### src/rtl/pipe_pkg.sv
// Shared pipeline definitions: MIPS opcode/funct fields and the
// hazard controller state encoding.
package pipe_pkg;

  localparam logic [5:0] OP_RTYPE = 6'h00;
  localparam logic [5:0] OP_BEQ   = 6'h04;
  localparam logic [5:0] OP_BNE   = 6'h05;
  localparam logic [5:0] OP_SW    = 6'h2B;

  localparam logic [5:0] FN_JR    = 6'h08;
  localparam logic [5:0] FN_MFHI  = 6'h10;
  localparam logic [5:0] FN_MFLO  = 6'h12;
  localparam logic [5:0] FN_MULT  = 6'h18;
  localparam logic [5:0] FN_MULTU = 6'h19;
  localparam logic [5:0] FN_DIV   = 6'h1A;
  localparam logic [5:0] FN_DIVU  = 6'h1B;

  typedef enum logic [1:0] {
    RUN    = 2'd0,
    HOLD   = 2'd1,
    MDWAIT = 2'd2
  } hz_state_t;

  // $0 is hardwired, so a write to it never feeds a consumer.
  function automatic logic reg_hit(
    input logic [4:0] wr,
    input logic [4:0] rs,
    input logic [4:0] rt,
    input logic       use_rt
  );
    return (wr != 5'd0) &&
           ((wr == rs) || (use_rt && (wr == rt)));
  endfunction

endpackage

### src/rtl/hazard_decode.sv
// ID-stage operand decode for the hazard controller:
// source registers, branch class and HI/LO readers.
module hazard_decode
  import pipe_pkg::*;
(
  input  logic [31:0] instr,
  output logic [4:0]  rs,
  output logic [4:0]  rt,
  output logic        uses_rt,
  output logic        branch,
  output logic        hilo_use
);

  logic [5:0] op;
  logic [5:0] fn;
  logic       unused_imm;

  assign op = instr[31:26];
  assign fn = instr[5:0];
  assign rs = instr[25:21];
  assign rt = instr[20:16];
  assign unused_imm = ^instr[15:6];

  always_comb begin
    uses_rt  = 1'b0;
    branch   = 1'b0;
    hilo_use = 1'b0;
    unique case (1'b1)
      (op == OP_RTYPE): begin
        uses_rt  = 1'b1;
        branch   = (fn == FN_JR);
        hilo_use = (fn == FN_MFHI) || (fn == FN_MFLO) ||
                   (fn == FN_MULT) || (fn == FN_MULTU) ||
                   (fn == FN_DIV)  || (fn == FN_DIVU);
      end
      (op == OP_BEQ),
      (op == OP_BNE): begin
        uses_rt = 1'b1;
        branch  = 1'b1;
      end
      (op == OP_SW): uses_rt = 1'b1;
      default: ;
    endcase
  end

endmodule

### src/rtl/hazard_stall_controller.sv
// Pipeline stall/bubble/flush sequencing for hazards that
// forwarding cannot resolve (load-use, ID branch, HI/LO busy).
module hazard_stall_controller
  import pipe_pkg::*;
#(
  parameter int CNT_W = 16
) (
  input  logic             Clock,
  input  logic             Reset,
  input  logic [31:0]      ID_Instruction,
  input  logic             IDEX_MemRead,
  input  logic             IDEX_RegWrite,
  input  logic [4:0]       IDEX_WriteReg,
  input  logic             EXMEM_MemRead,
  input  logic [4:0]       EXMEM_WriteReg,
  input  logic             BranchTaken,
  input  logic             MulDivStart,
  input  logic             MulDivDone,
  output logic             PCWrite,
  output logic             IFIDWrite,
  output logic             IDEXBubble,
  output logic             IFIDFlush,
  output logic [CNT_W-1:0] StallCount,
  output logic [1:0]       HazardState
);

  hz_state_t  state;
  hz_state_t  state_nxt;
  logic [1:0] stall_left;
  logic [1:0] stall_left_nxt;
  logic       md_busy;

  logic [4:0] rs;
  logic [4:0] rt;
  logic       uses_rt;
  logic       branch;
  logic       hilo_use;

  logic       hit_ex;
  logic       hit_mem;
  logic       hz_md;
  logic       hz_br2;
  logic       hz_one;
  logic       hazard;
  logic       stall;

  hazard_decode u_dec (
    .instr    (ID_Instruction),
    .rs       (rs),
    .rt       (rt),
    .uses_rt  (uses_rt),
    .branch   (branch),
    .hilo_use (hilo_use)
  );

  assign hit_ex  = reg_hit(IDEX_WriteReg, rs, rt, uses_rt);
  assign hit_mem = reg_hit(EXMEM_WriteReg, rs, rt, uses_rt);

  assign hz_md  = md_busy && hilo_use && !MulDivDone;
  assign hz_br2 = branch && IDEX_RegWrite && hit_ex &&
                  IDEX_MemRead;
  assign hz_one = (IDEX_MemRead && hit_ex) ||
                  (branch && IDEX_RegWrite && hit_ex) ||
                  (branch && EXMEM_MemRead && hit_mem);
  assign hazard = hz_md || hz_br2 || hz_one;

  always_ff @(posedge Clock or negedge Reset) begin
    if (!Reset) begin
      state      <= RUN;
      stall_left <= 2'd0;
    end else begin
      state      <= state_nxt;
      stall_left <= stall_left_nxt;
    end
  end

  always_comb begin
    state_nxt      = state;
    stall_left_nxt = stall_left;
    unique case (state)
      RUN: begin
        if (hz_md) begin
          state_nxt = MDWAIT;
        end else if (hz_br2) begin
          state_nxt      = HOLD;
          stall_left_nxt = 2'd1;
        end
      end
      HOLD: begin
        if (stall_left != 2'd0)
          stall_left_nxt = stall_left - 2'd1;
        if (stall_left <= 2'd1)
          state_nxt = RUN;
      end
      MDWAIT: begin
        if (MulDivDone)
          state_nxt = RUN;
      end
      default: state_nxt = RUN;
    endcase
  end

  // Reset forces pass-through even with hazardous inputs present.
  always_comb begin
    stall      = 1'b0;
    PCWrite    = 1'b1;
    IFIDWrite  = 1'b1;
    IDEXBubble = 1'b0;
    IFIDFlush  = 1'b0;
    if (Reset) begin
      stall      = (state != RUN) || hazard;
      PCWrite    = !stall;
      IFIDWrite  = !stall;
      IDEXBubble = stall;
      IFIDFlush  = BranchTaken && !stall;
    end
  end

  assign HazardState = state;

  // Set wins over clear when a new op issues as the old one ends.
  always_ff @(posedge Clock or negedge Reset) begin
    if (!Reset)
      md_busy <= 1'b0;
    else if (MulDivStart)
      md_busy <= 1'b1;
    else if (MulDivDone)
      md_busy <= 1'b0;
  end

  always_ff @(posedge Clock or negedge Reset) begin
    if (!Reset)
      StallCount <= '0;
    else if (IDEXBubble && (StallCount != '1))
      StallCount <= StallCount +
                    {{(CNT_W-1){1'b0}}, 1'b1};
  end

endmodule

### config.mk
export PLATFORM = asap7
export DESIGN_NAME = hazard_stall_controller
export DESIGN_NICKNAME = d
export VERILOG_FILES = /design/src/rtl/pipe_pkg.sv /design/src/rtl/hazard_decode.sv /design/src/rtl/hazard_stall_controller.sv
export SDC_FILE = /design/constraint.sdc
export NUM_CORES = 1
export LEC_CHECK = 0
export BUFFER_PORTS_ARGS = -buffer_cell BUFx2_ASAP7_75t_R
export CORE_MARGIN = 3
export CORE_UTILIZATION = 47
export CORNER = BC
export CTS_CLUSTER_DIAMETER = 20
export DETAILED_ROUTE_END_ITERATION = 8
export PLACE_DENSITY = 0.84
export RECOVER_POWER = 100
export SKIP_CTS_REPAIR_TIMING = 1
export SYNTH_ARGS = -nofsm -noshare
export SYNTH_HDL_FRONTEND = slang
export SYNTH_SLANG_ARGS = --single-unit
### constraint.sdc
# times in ps, capacitances in fF
create_clock -name Clock -period 303 [get_ports Clock]
set_clock_uncertainty 5 [all_clocks]
set_input_delay 15.15 -clock Clock [delete_from_list [all_inputs] [get_ports Clock]]
set_output_delay 15.15 -clock Clock [all_outputs]
set_load 0.5 [all_outputs]
Word level (Yosys, flattened, before mapping). Index checks and enable logic that the tools add are counted.

Register bits: 21. Output and inout port bits: 22. Input bits: 50.

Add/sub/neg operators: 2. Reductions and logical operators: 40. Equality and inequality tests: 23. Mux-type cells: 16. Magnitude comparators: 1.

Operator list (count): 6-bit by 5-bit == test with 1-bit output (second input constant) (6); 5-bit == test (4); 16-bit by 1-bit adder with 16-bit output (second input constant) (1); 16-bit inequality test (second input constant) (1); 1-bit logical AND (14); 6-bit by 3-bit == test with 1-bit output (second input constant) (2); 1-bit logical OR (12); 2-bit 2-to-1 mux (6); 2-bit inequality test (second input constant) (5); 5-bit nonzero test (2); 2-bit nonzero test (4); 1-bit 2-to-1 mux (7); 6-bit by 4-bit == test with 1-bit output (second input constant) (1); 6-bit == test (second input constant) (1); 6-bit zero test (1); 2-bit case mux with 3 select lines (1); 2-bit case mux with 2 select lines (1); 4-bit AND reduction (1); 4-bit OR reduction (1); 3-bit inequality test (second input constant) (1); 3-bit AND reduction (1); 2-bit by 1-bit == test with 1-bit output (second input constant) (1); 2-bit == test (second input constant) (1); 2-bit by 1-bit <= comparator with 1-bit output (second input constant) (1); other kinds (5) (6).

Logic depth before layout (Yosys ltp). Gate-level depths: netlist of the first run.

Word-level depth: 15. Gate-level depth with buffers: 9. Gate-level depth less buffers: 8.

Cells and area by module. Synthesis of the first run repeated with hierarchy kept, for this count alone.

Cells, all modules: 178. Area total of the unflattened synthesis: 23.999 um2.

Modules (own cells, without submodules): hazard_stall_controller (cells each 154, times used 1, area an instance 21.870 um2); hazard_decode (cells each 24, times used 1, area an instance 2.129 um2).

Worst setup path before layout of the first run. No wires, ideal clock.

Kind: register to register. From: reg StallCount[1]. To: reg StallCount[7]. Arrival: 228.9 ps. Data required time: 283.3 ps. Setup slack: 54.5 ps. Stages on the path, launching flop included: 8. Path through: DFFASRHQNx1 OR3x2 OR5x1 OR5x1 OR2x2 BUFx4f AND4x1 XNOR2x2.

Cells in the longest elaborated chain, start to end: 2. Elaborated cells between the ends (all ways): 3. Those cells by class: add/sub (1); eq/ne (1); reduce/logical (1).

Ends and longest elaborated chain: start, declared (line hazard_stall_controller.sv:23) `output logic [CNT_W-1:0] StallCount,`; start signal, assigned (line hazard_stall_controller.sv:135) `StallCount <= StallCount +`; parallel branches: the longest is 2 deep, another holds 16-bit by 1-bit adder with 16-bit output.

Parallel ways; which one is timed is not known. A chain may end at the register's enable or synchronous reset.

Worst setup path after layout of the first run.
From: reg md_busy. To: out IDEXBubble.

Cells in the longest elaborated chain, start to end: 6.

Ends and longest elaborated chain: start, declared (line hazard_stall_controller.sv:31) `logic md_busy;`; start signal, assigned (line hazard_stall_controller.sv:124) `md_busy <= 1'b0;`; start signal, assigned (line hazard_stall_controller.sv:126) `md_busy <= 1'b1;`; start signal, assigned (line hazard_stall_controller.sv:128) `md_busy <= 1'b0;`; 1-bit logical AND (2 in series) (line hazard_stall_controller.sv:59) `assign hz_md = md_busy && hilo_use && !MulDivDone;`; 1-bit logical OR (2 in series) (line hazard_stall_controller.sv:65) `assign hazard = hz_md || hz_br2 || hz_one;`; 1-bit logical OR (line hazard_stall_controller.sv:111) `stall = (state != RUN) || hazard;`; 1-bit 2-to-1 mux; end, declared (line hazard_stall_controller.sv:21) `output logic IDEXBubble,`.

No other way between the ends.

==> results of run 1 <==
==> power breakdown <==
group / switching [mW] / internal (mW)
combinational: 0.0590 / 0.0789
sequential: 0.0271 / 0.119
clock: 0.0321 / 0.0358
total: 0.118 / 0.233
==> worst max path at each step <==
stage / slack [ps] / cells past startpoint / endpoint
4_1_cts: 37 / 6 / StallCount[10]
3_5_place_dp: 43 / 6 / StallCount[10]
2_1_floorplan: 54 / 7 / StallCount[7]
3_3_place_gp: 44 / 6 / StallCount[10]
6_report: 32 / 7 / IDEXBubble
5_1_grt: 19 / 7 / IDEXBubble
==> critical path, cell delays in order, from the launching register on <==
cell         delay (ps)
DFFASRHQNx1          45
NOR2x1               12
OA211x2              30
AO21x1               19
AO21x1               22
OAI21x1              16
INVx1                41
BUFx2                29
==> logic make-up (layout without fill, tap and decap cells) <==
family,count (synthesis),after routing,share of synthesized area
and+or+nand+nor,49,49,0.2211
buffers and inverters,31,100,0.07717
AOI/OAI and AO/OA,20,20,0.1079
other,1,21,0.001962
xor gates and xnor gates,32,32,0.2348
DFF,21,21,0.3571
==> cell usage in the layout, fill, tap and decap left out, types with 3 or more instances in the layout <==
cell / Yosys / final
INVx1: 27 / 28
AO21x1: 5 / 5
AND3x1: 9 / 9
OA211x2: 3 / 3
OR5x1: 7 / 7
OA21x2: 3 / 3
OR3x1: 6 / 6
XOR2x2: 11 / 11
AND5x1: 4 / 4
TIEHIx1: 1 / 21
XNOR2x2: 14 / 14
XNOR2x1: 7 / 7
DFFASRHQNx1: 21 / 21
NOR2x1: 8 / 8
AND4x1: 5 / 5
AOI21x1: 4 / 4
BUFx2: 1 / 71
==> per-layer routing <==
| metal | share of wire | vias to the layer above | global-route usage |
|---|---|---|---|
| M4 | 0.17 | 49 | 0.03581 |
| M2 | 0.26 | 891 | 0.06182 |
| M3 | 0.42 | 102 | 0.07183 |
| M1 | - | 673 | - |
| M6 | 0 | 0 | 0 |
| M7 | 0 | - | 0 |
| M5 | 0.15 | 0 | 0.03422 |
==> state kept, by name, summed over array words and instances, names as in the netlist <==
name / count
stall_left: 2
HazardState: 2
md_busy: 1
StallCount: 16
==> final cells by class <==
class	count	area, µm²	share of cell area
Multi-Input combinational cell	101	12.57	0.4263
Sequential cell	21	7.961	0.2700
Timing Repair Buffer	68	4.957	0.1682
Tap cell	48	1.400	0.04748
Inverter	28	1.225	0.04154
Tie cell	21	0.9185	0.03116
Clock buffer	4	0.4520	0.01533
==> metrics by stage <==
step	total power [mW]	cells	setup slack (ps)	instance area (µm²)	utilization
2_1_floorplan	0.2336	174	54.47	23.17	-
3_3_place_gp	0.2847	280	44.39	28.56	0.6427
3_5_place_dp	0.2868	280	43.43	28.56	0.6427
4_1_cts	0.3526	284	36.51	29.01	0.6529
5_1_grt	0.3657	291	18.71	29.48	0.6634
6_report	0.3516	291	32.03	29.48	0.6634
==> results_dict.tcl, run 1 <==
set metrics [dict create \
    arrival_ps 251 \
    final.setup.tns_ps 0 \
    die_h_um 12.89 \
    hold_viol 0 \
    cts_buffers 3 \
    fp.dieW_um 12.89 \
    initial_core_util 0.5016 \
    firstDrtPassIters 4 \
    holdWs_ps 4.972 \
    wl_m2_um 144 \
    ant_nets 0 \
    vias_per_cell 5.893 \
    wl_per_cell_um 1.938 \
    startpoint "md_busy" \
    max_clock_freq_mhz 3691 \
    synth_top_area_cell "DFFASRHQNx1" \
    cts_tree "done" \
    synth_flop_cell "DFFASRHQNx1" \
    drc 0 \
    placementRows 24 \
    drt_iter0_drc 35 \
    io_buffer_count 61 \
    synthMostInstantiatedCell "INVx1" \
    wl_m3_um 238 \
    vias 1715 \
    insertedDiodeCount 0 \
    dieArea_um2 166.1 \
    synth.yosys.seq_area_share 0.3571 \
    worst_pin_slew_ps 95.77 \
    vdd_drop_max_v 0.002411 \
    power_density_nw_per_um2 11930 \
    clock-sinks 21 \
    r2r_cells 6 \
    grt_pass1_vias 1631 \
    fin_crit_ps 271.0 \
    grt_pass1_wl_um 844 \
    netlist_area_um2 22.29 \
    ioPinCount 72 \
    yosysWarnings 1 \
    yosys-top-cells-area "DFFASRHQNx1, XNOR2x2, XOR2x2, XNOR2x1, INVx1" \
    root_buffer "BUFx2" \
    cap_violations 0 \
    grt_max_degree 24 \
    grt_overflow_total 0 \
    status "completed" \
    drv_slew 0 \
    gp_congestion 0.5274 \
    regToRegStartpoint "StallCount[1]" \
    synth_area_per_cell_um2 0.1448 \
    routed_wl_um 564 \
    syn-instance-count 154 \
    fin_crit_sh 0.8943 \
    setup_viol 0 \
    clk_path_buf_depth 2 \
    r2r_slack_ps 34 \
    end_kind "output port" \
    clk_pin_slew_ps 30 \
    clk_latency_ps 36 \
    r2r_end "StallCount[8]" \
    core_um2 44.44 \
    synthToLayoutAreaGrowth_pct 32.24 \
    hpwl_um 499.4 \
    h-tree-depth 1 \
    n_fill_cell 241 \
    setup.worst_path.start_class "flop" \
    m4_length_um 95 \
    ys_ff_latch 21 \
    cp_max_fo 18 \
    leakage_nw 17.03 \
    cp_data_required_time_ps 283 \
    synth_cell_types 31 \
    synth_top_area_frac 0.3571 \
    nNetsFinal 294 \
    async_flop_share 1.000 \
    drive_gt1_frac 0.4486 \
    grt_setup_unrepaired "no" \
    synthTopCellsByCount "INVx1, DFFASRHQNx1, XNOR2x2, XOR2x2, AND3x1" \
    worstHoldPathType "input port to async pin" \
    track_usage 0.04067 \
    slew-limit-headroom 0.7007 \
    crit_type "flop to output port" \
]
(Power assumes the default switching activity.)
==> run 2, diff against run 1 <==
--- a/config.mk
+++ b/config.mk
@@ -11,8 +11,10 @@
 export CORNER = BC
 export CTS_CLUSTER_DIAMETER = 20
 export DETAILED_ROUTE_END_ITERATION = 8
+export GPL_ROUTABILITY_DRIVEN = 0
 export PLACE_DENSITY = 0.84
 export RECOVER_POWER = 100
+export SETUP_SLACK_MARGIN = 40.0
 export SKIP_CTS_REPAIR_TIMING = 1
 export SYNTH_ARGS = -nofsm -noshare
 export SYNTH_HDL_FRONTEND = slang
==> results_dict.tcl, run 2 (synthesis gave the netlist of run 1 again) <==
set metrics [dict create \
    setup_viol 0 \
    initial_core_util 0.5016 \
    core_um2 44.44 \
    root_buffer "BUFx2" \
    hold_viol 0 \
    cap_violations 0 \
    synthToLayoutAreaGrowth_pct 34.27 \
    cp_slowest_cell "DFFASRHQNx1" \
    crit_buf_inv 0 \
    drive_gt1_frac 0.4637 \
    critPathTopFamily "simple AND/OR/NAND/NOR gates" \
    final_cell_mix "BUFx2, INVx1, DFFASRHQNx1, TIEHIx1, XNOR2x2" \
    wl_per_cell_um 1.949 \
    drt_iter0_drc 24 \
    hpwl_um 499.4 \
    end_kind "flop" \
    holdWs_ps 4.502 \
    largest-register "StallCount" \
    grt_max_degree 24 \
    placementRows 24 \
    vias_per_cell 5.875 \
    clk_latency_ps 36 \
    cts_tree "done" \
    max_clock_freq_mhz 3820 \
    insertedDiodeCount 0 \
    total_power_mw 0.3697 \
    clk_pin_slew_ps 30 \
    vias 1739 \
    cp_max_fo 14 \
    leakage_nw 17.36 \
    crit_type "flop to flop" \
    grt_setup_unrepaired "no" \
    power_density_nw_per_um2 12350 \
    track_usage 0.04067 \
    firstDrtPassIters 4 \
    nNetsFinal 299 \
    cp_data_required_time_ps 320 \
    clk_path_buf_depth 2 \
    worstHoldPathType "input port to async pin" \
    final.setup.tns_ps 0 \
    grt_pass1_wl_um 844 \
    critical_path.most_common_cell "OR5x1" \
    setup.worst_path.start_class "flop" \
    routed_wl_um 577 \
    cts_buffers 3 \
    drc 0 \
    ioPinCount 72 \
    layout_commonest_cell "BUFx2" \
    clock-sinks 21 \
    vdd_drop_max_v 0.002305 \
    arrival_ps 278 \
    crit_path_cell_trace "OR3x1 -> OR5x1 -> OR5x1 -> OR2x2 -> AND5x1 -> XNOR2x2" \
    largest_register_ffs 16 \
    slew-limit-headroom 0.7925 \
    die_h_um 12.89 \
    status "completed" \
    drv_slew 0 \
    critPathMaxStageDelay_ps 54 \
    dieArea_um2 166.1 \
    h-tree-depth 1 \
    fin_crit_sh 0.8639 \
    fin_crit_ps 261.8 \
    io_buffer_count 61 \
    fp.dieW_um 12.89 \
    grt_overflow_total 0 \
    grt_pass1_vias 1631 \
    worst_pin_slew_ps 66.40 \
    ant_nets 0 \
]
[run 2: power by group]
| part | total [mW] | switching, mW | internal, mW |
|---|---|---|---|
| logic | 0.161 | 0.0691 | 0.0922 |
| registers | 0.140 | 0.0214 | 0.119 |
| clock network | 0.0683 | 0.0325 | 0.0358 |
[run 2: layout make-up]
cell class                 instances  area, µm²
tie                               21     0.9185
multi-input combinational        101      12.57
fill                             230      14.51
inverter                          28      1.268
sequential                        21      7.961
clock buffer                       4     0.4520
tap                               48      1.400
timing repair buffer              73      5.365
[run 2: per-layer routing]
metal	track usage	vias to the layer above	share of wire	wire (µm)
M4	0.03581	49	0.17	99
M2	0.06182	886	0.25	145
M5	0.03422	0	0.14	83
M7	0	-	0	0
M1	-	684	-	-
M3	0.07183	120	0.43	249
M6	0	0	0	0
[run 2: per-stage QoR]
| stage | utilization | worst slack [ps] | cells | cell area (µm²) |
|---|---|---|---|---|
| after detailed placement | 0.6427 | 43.43 | 280 | 28.56 |
| after floorplan | - | 54.47 | 174 | 23.17 |
| after global routing | 0.6736 | 38.92 | 296 | 29.93 |
| after global placement | 0.6427 | 44.39 | 280 | 28.56 |
| final | 0.6736 | 41.24 | 296 | 29.93 |
| after CTS | 0.6529 | 36.51 | 284 | 29.01 |
[run 2: tightest hold or removal path, cell delays in order]
cell   delay, ps
BUFx2         10
BUFx2         14
BUFx2         34
[run 2: final timing paths]
kind | depth (start not counted) | slack [ps] | from | endpoint
max reg2reg | 6 | 41 | StallCount[5] | StallCount[8]
max in group asynchronous | 3 | 266 | Reset | HazardState[1]
min reg2reg | 1 | 32 | stall_left[1] | stall_left[1]
max | 6 | 41 | StallCount[5] | StallCount[8]
min | 3 | 5 | Reset | StallCount[12]
min in group Clock | 4 | 7 | IDEX_MemRead | HazardState[0]
==> run 3, diff against run 2 <==
--- a/config.mk
+++ b/config.mk
@@ -12,10 +12,11 @@
 export CTS_CLUSTER_DIAMETER = 20
 export DETAILED_ROUTE_END_ITERATION = 8
 export GPL_ROUTABILITY_DRIVEN = 0
-export PLACE_DENSITY = 0.84
+export PLACE_DENSITY = 0.83
 export RECOVER_POWER = 100
-export SETUP_SLACK_MARGIN = 40.0
 export SKIP_CTS_REPAIR_TIMING = 1
 export SYNTH_ARGS = -nofsm -noshare
 export SYNTH_HDL_FRONTEND = slang
+export SYNTH_HIERARCHICAL = 1
+export SYNTH_MINIMUM_KEEP_SIZE = 0
 export SYNTH_SLANG_ARGS = --single-unit
==> results_dict.tcl, run 3 <==
set metrics [dict create \
    grt_pass1_wl_um 829 \
    n_fill_cell 258 \
    h-tree-depth 1 \
    fp.dieW_um 13.15 \
    synth_top_area_frac 0.3317 \
    worst_pin_slew_ps 114.4 \
    wl_m3_um 208 \
    cap_violations 0 \
    firstDrtPassIters 4 \
    placementRows 25 \
    drc 0 \
    largest_register_ffs 16 \
    place_area_um2 29.60 \
    io_buffer_count 61 \
    final.setup.tns_ps 0 \
    clk_pin_slew_ps 26 \
    wl_per_cell_um 1.803 \
    end_kind "output port" \
    netlist_area_um2 24.00 \
    hold_viol 2 \
    dr.max_layer_used "M5" \
    track_usage 0.03721 \
    max_clock_freq_mhz 3879 \
    nNetsFinal 305 \
    cts_buffers 3 \
    async_flop_share 1.000 \
    status "finished with violations" \
    routed_wl_um 548 \
    ant_nets 0 \
    synth_cell_types 32 \
    grt_max_degree 38 \
    synthTopCellsByCount "INVx1, DFFASRHQNx1, XNOR2x2, XNOR2x1, BUFx2" \
    grt_setup_unrepaired "no" \
    crit_type "input port to output port" \
    setup_viol 0 \
    yosys.area_share.xor_xnor 0.2363 \
    synth.yosys.seq_area_share 0.3317 \
    root_buffer "BUFx2" \
    design_area_um2 30.47 \
    synth-simple-area-share 0.2345 \
    synth_top_area_cell "DFFASRHQNx1" \
    synth_flop_cell "DFFASRHQNx1" \
    clk_path_buf_depth 2 \
    vias_per_cell 5.711 \
    clk_latency_ps 36 \
    clock-sinks 21 \
    vias 1736 \
    drive_gt1_frac 0.4528 \
    regArea_um2 7.961 \
    arrival_ps 238 \
    grt_overflow_total 0 \
    largest-register "StallCount" \
    cp_max_fo 17 \
    drv_slew 0 \
    layout_commonest_cell "BUFx2" \
    worstHoldPathType "input port to async pin" \
    ys_ff_latch 21 \
    hpwl_um 475.7 \
    insertedDiodeCount 0 \
    die_h_um 13.15 \
    fin_crit_sh 0.8508 \
    yosys-top-cells-area "DFFASRHQNx1, XNOR2x2, XNOR2x1, INVx1, BUFx2" \
    vdd_drop_max_v 0.002322 \
    fin_crit_ps 257.8 \
    dieArea_um2 172.8 \
    multi_input_area_um2 13.36 \
    final_cell_mix "BUFx2, INVx1, DFFASRHQNx1, TIEHIx1, XNOR2x2" \
    synth_area_per_cell_um2 0.1348 \
    slew-limit-headroom 0.6424 \
    ioPinCount 72 \
    m4_length_um 119 \
    drt_iter0_drc 41 \
    cts_tree "done" \
    violations "negative hold slack" \
    leakage_nw 20.37 \
    grt_pass1_vias 1653 \
    yosysWarnings 33 \
    syn-instance-count 178 \
    synth_compound_area_frac 0.08627 \
    wl_m2_um 178 \
    synth_comb_area_leader "XOR/XNOR gates" \
    synthMostInstantiatedCell "INVx1" \
    setup.worst_path.start_class "input port" \
    synthToLayoutAreaGrowth_pct 26.97 \
    synthAdderAreaFrac 0 \
    power_density_nw_per_um2 7244 \
    cp_data_required_time_ps 283 \
    initial_core_util 0.5026 \
    holdWs_ps -1.538 \
    core_um2 47.75 \
]
## run 3: cell count changes in the layout (fill, tap and decap cells not counted), moves of 4 or more
cell     change
XOR2x2      -10
NOR2x1       -5
INVx1        +6
XNOR2x1      +8
XNOR2x2      +4
AND4x2       +7
AND2x2       +4
## run 3: path summary, 6_finish.rpt
check                                         from        endpoint  slack (ps)  cells after the start
worst max-delay path            ID_Instruction[28]       IFIDFlush          45                     11
worst min-delay path                         Reset  StallCount[14]          -2                      2
worst max register to register       StallCount[0]   StallCount[3]          47                      7
worst min register to register      StallCount[15]  StallCount[15]          35                      1
max in group asynchronous                    Reset   StallCount[8]         268                      2
min in group Clock                   IDEX_RegWrite  HazardState[0]           1                      3
## run 3: area by class of cell
class | instances | share of cell area
Inverter | 33 | 0.04737
Tie cell | 21 | 0.03014
Tap cell | 50 | 0.04785
Timing Repair Buffer | 67 | 0.1603
Clock buffer | 4 | 0.01483
Multi-Input combinational cell | 108 | 0.4383
Sequential cell | 21 | 0.2612
## run 3: logic make-up after synthesis
group | count (synthesis)
buf+inv | 48
other cells | 1
simple gates | 56
compound gates | 18
flops | 21
xor+xnor | 34
## run 3: report_power, final
part	total (mW)	switching, mW	internal (mW)
clock network	0.0689	0.0331	0.0358
registers	0.0961	0.00380	0.0923
logic	0.0557	0.0240	0.0317
total	0.221	0.0609	0.160
## run 3: worst max-delay path, cell delays in order
cell and delay [ps]:
BUFx2 13, INVx1 13, AND5x1 31, OA21x2 18
OA211x2 19, AO32x1 17, AND4x1 22, OR3x1 46
INVx1 12, AND3x1 15, BUFx2 13
## run 3: through the flow
stage               utilization  setup slack (ps)  power, mW  std cells
floorplan                     -             70.28     0.1358        198
global placement         0.6198             49.49     0.1523        294
detailed placement       0.6198             48.33     0.1527        294
CTS                      0.6293             48.25     0.2196        298
global route             0.6382             37.41     0.2269        304
finish                   0.6382             45.22     0.2207        304
## run 3: per-layer routing
metal / vias up / global-route usage
M3: 107 / 0.05663
M1: 694 / -
M6: 0 / 0
M2: 909 / 0.06686
M4: 26 / 0.04429
M7: - / 0
M5: 0 / 0.01943
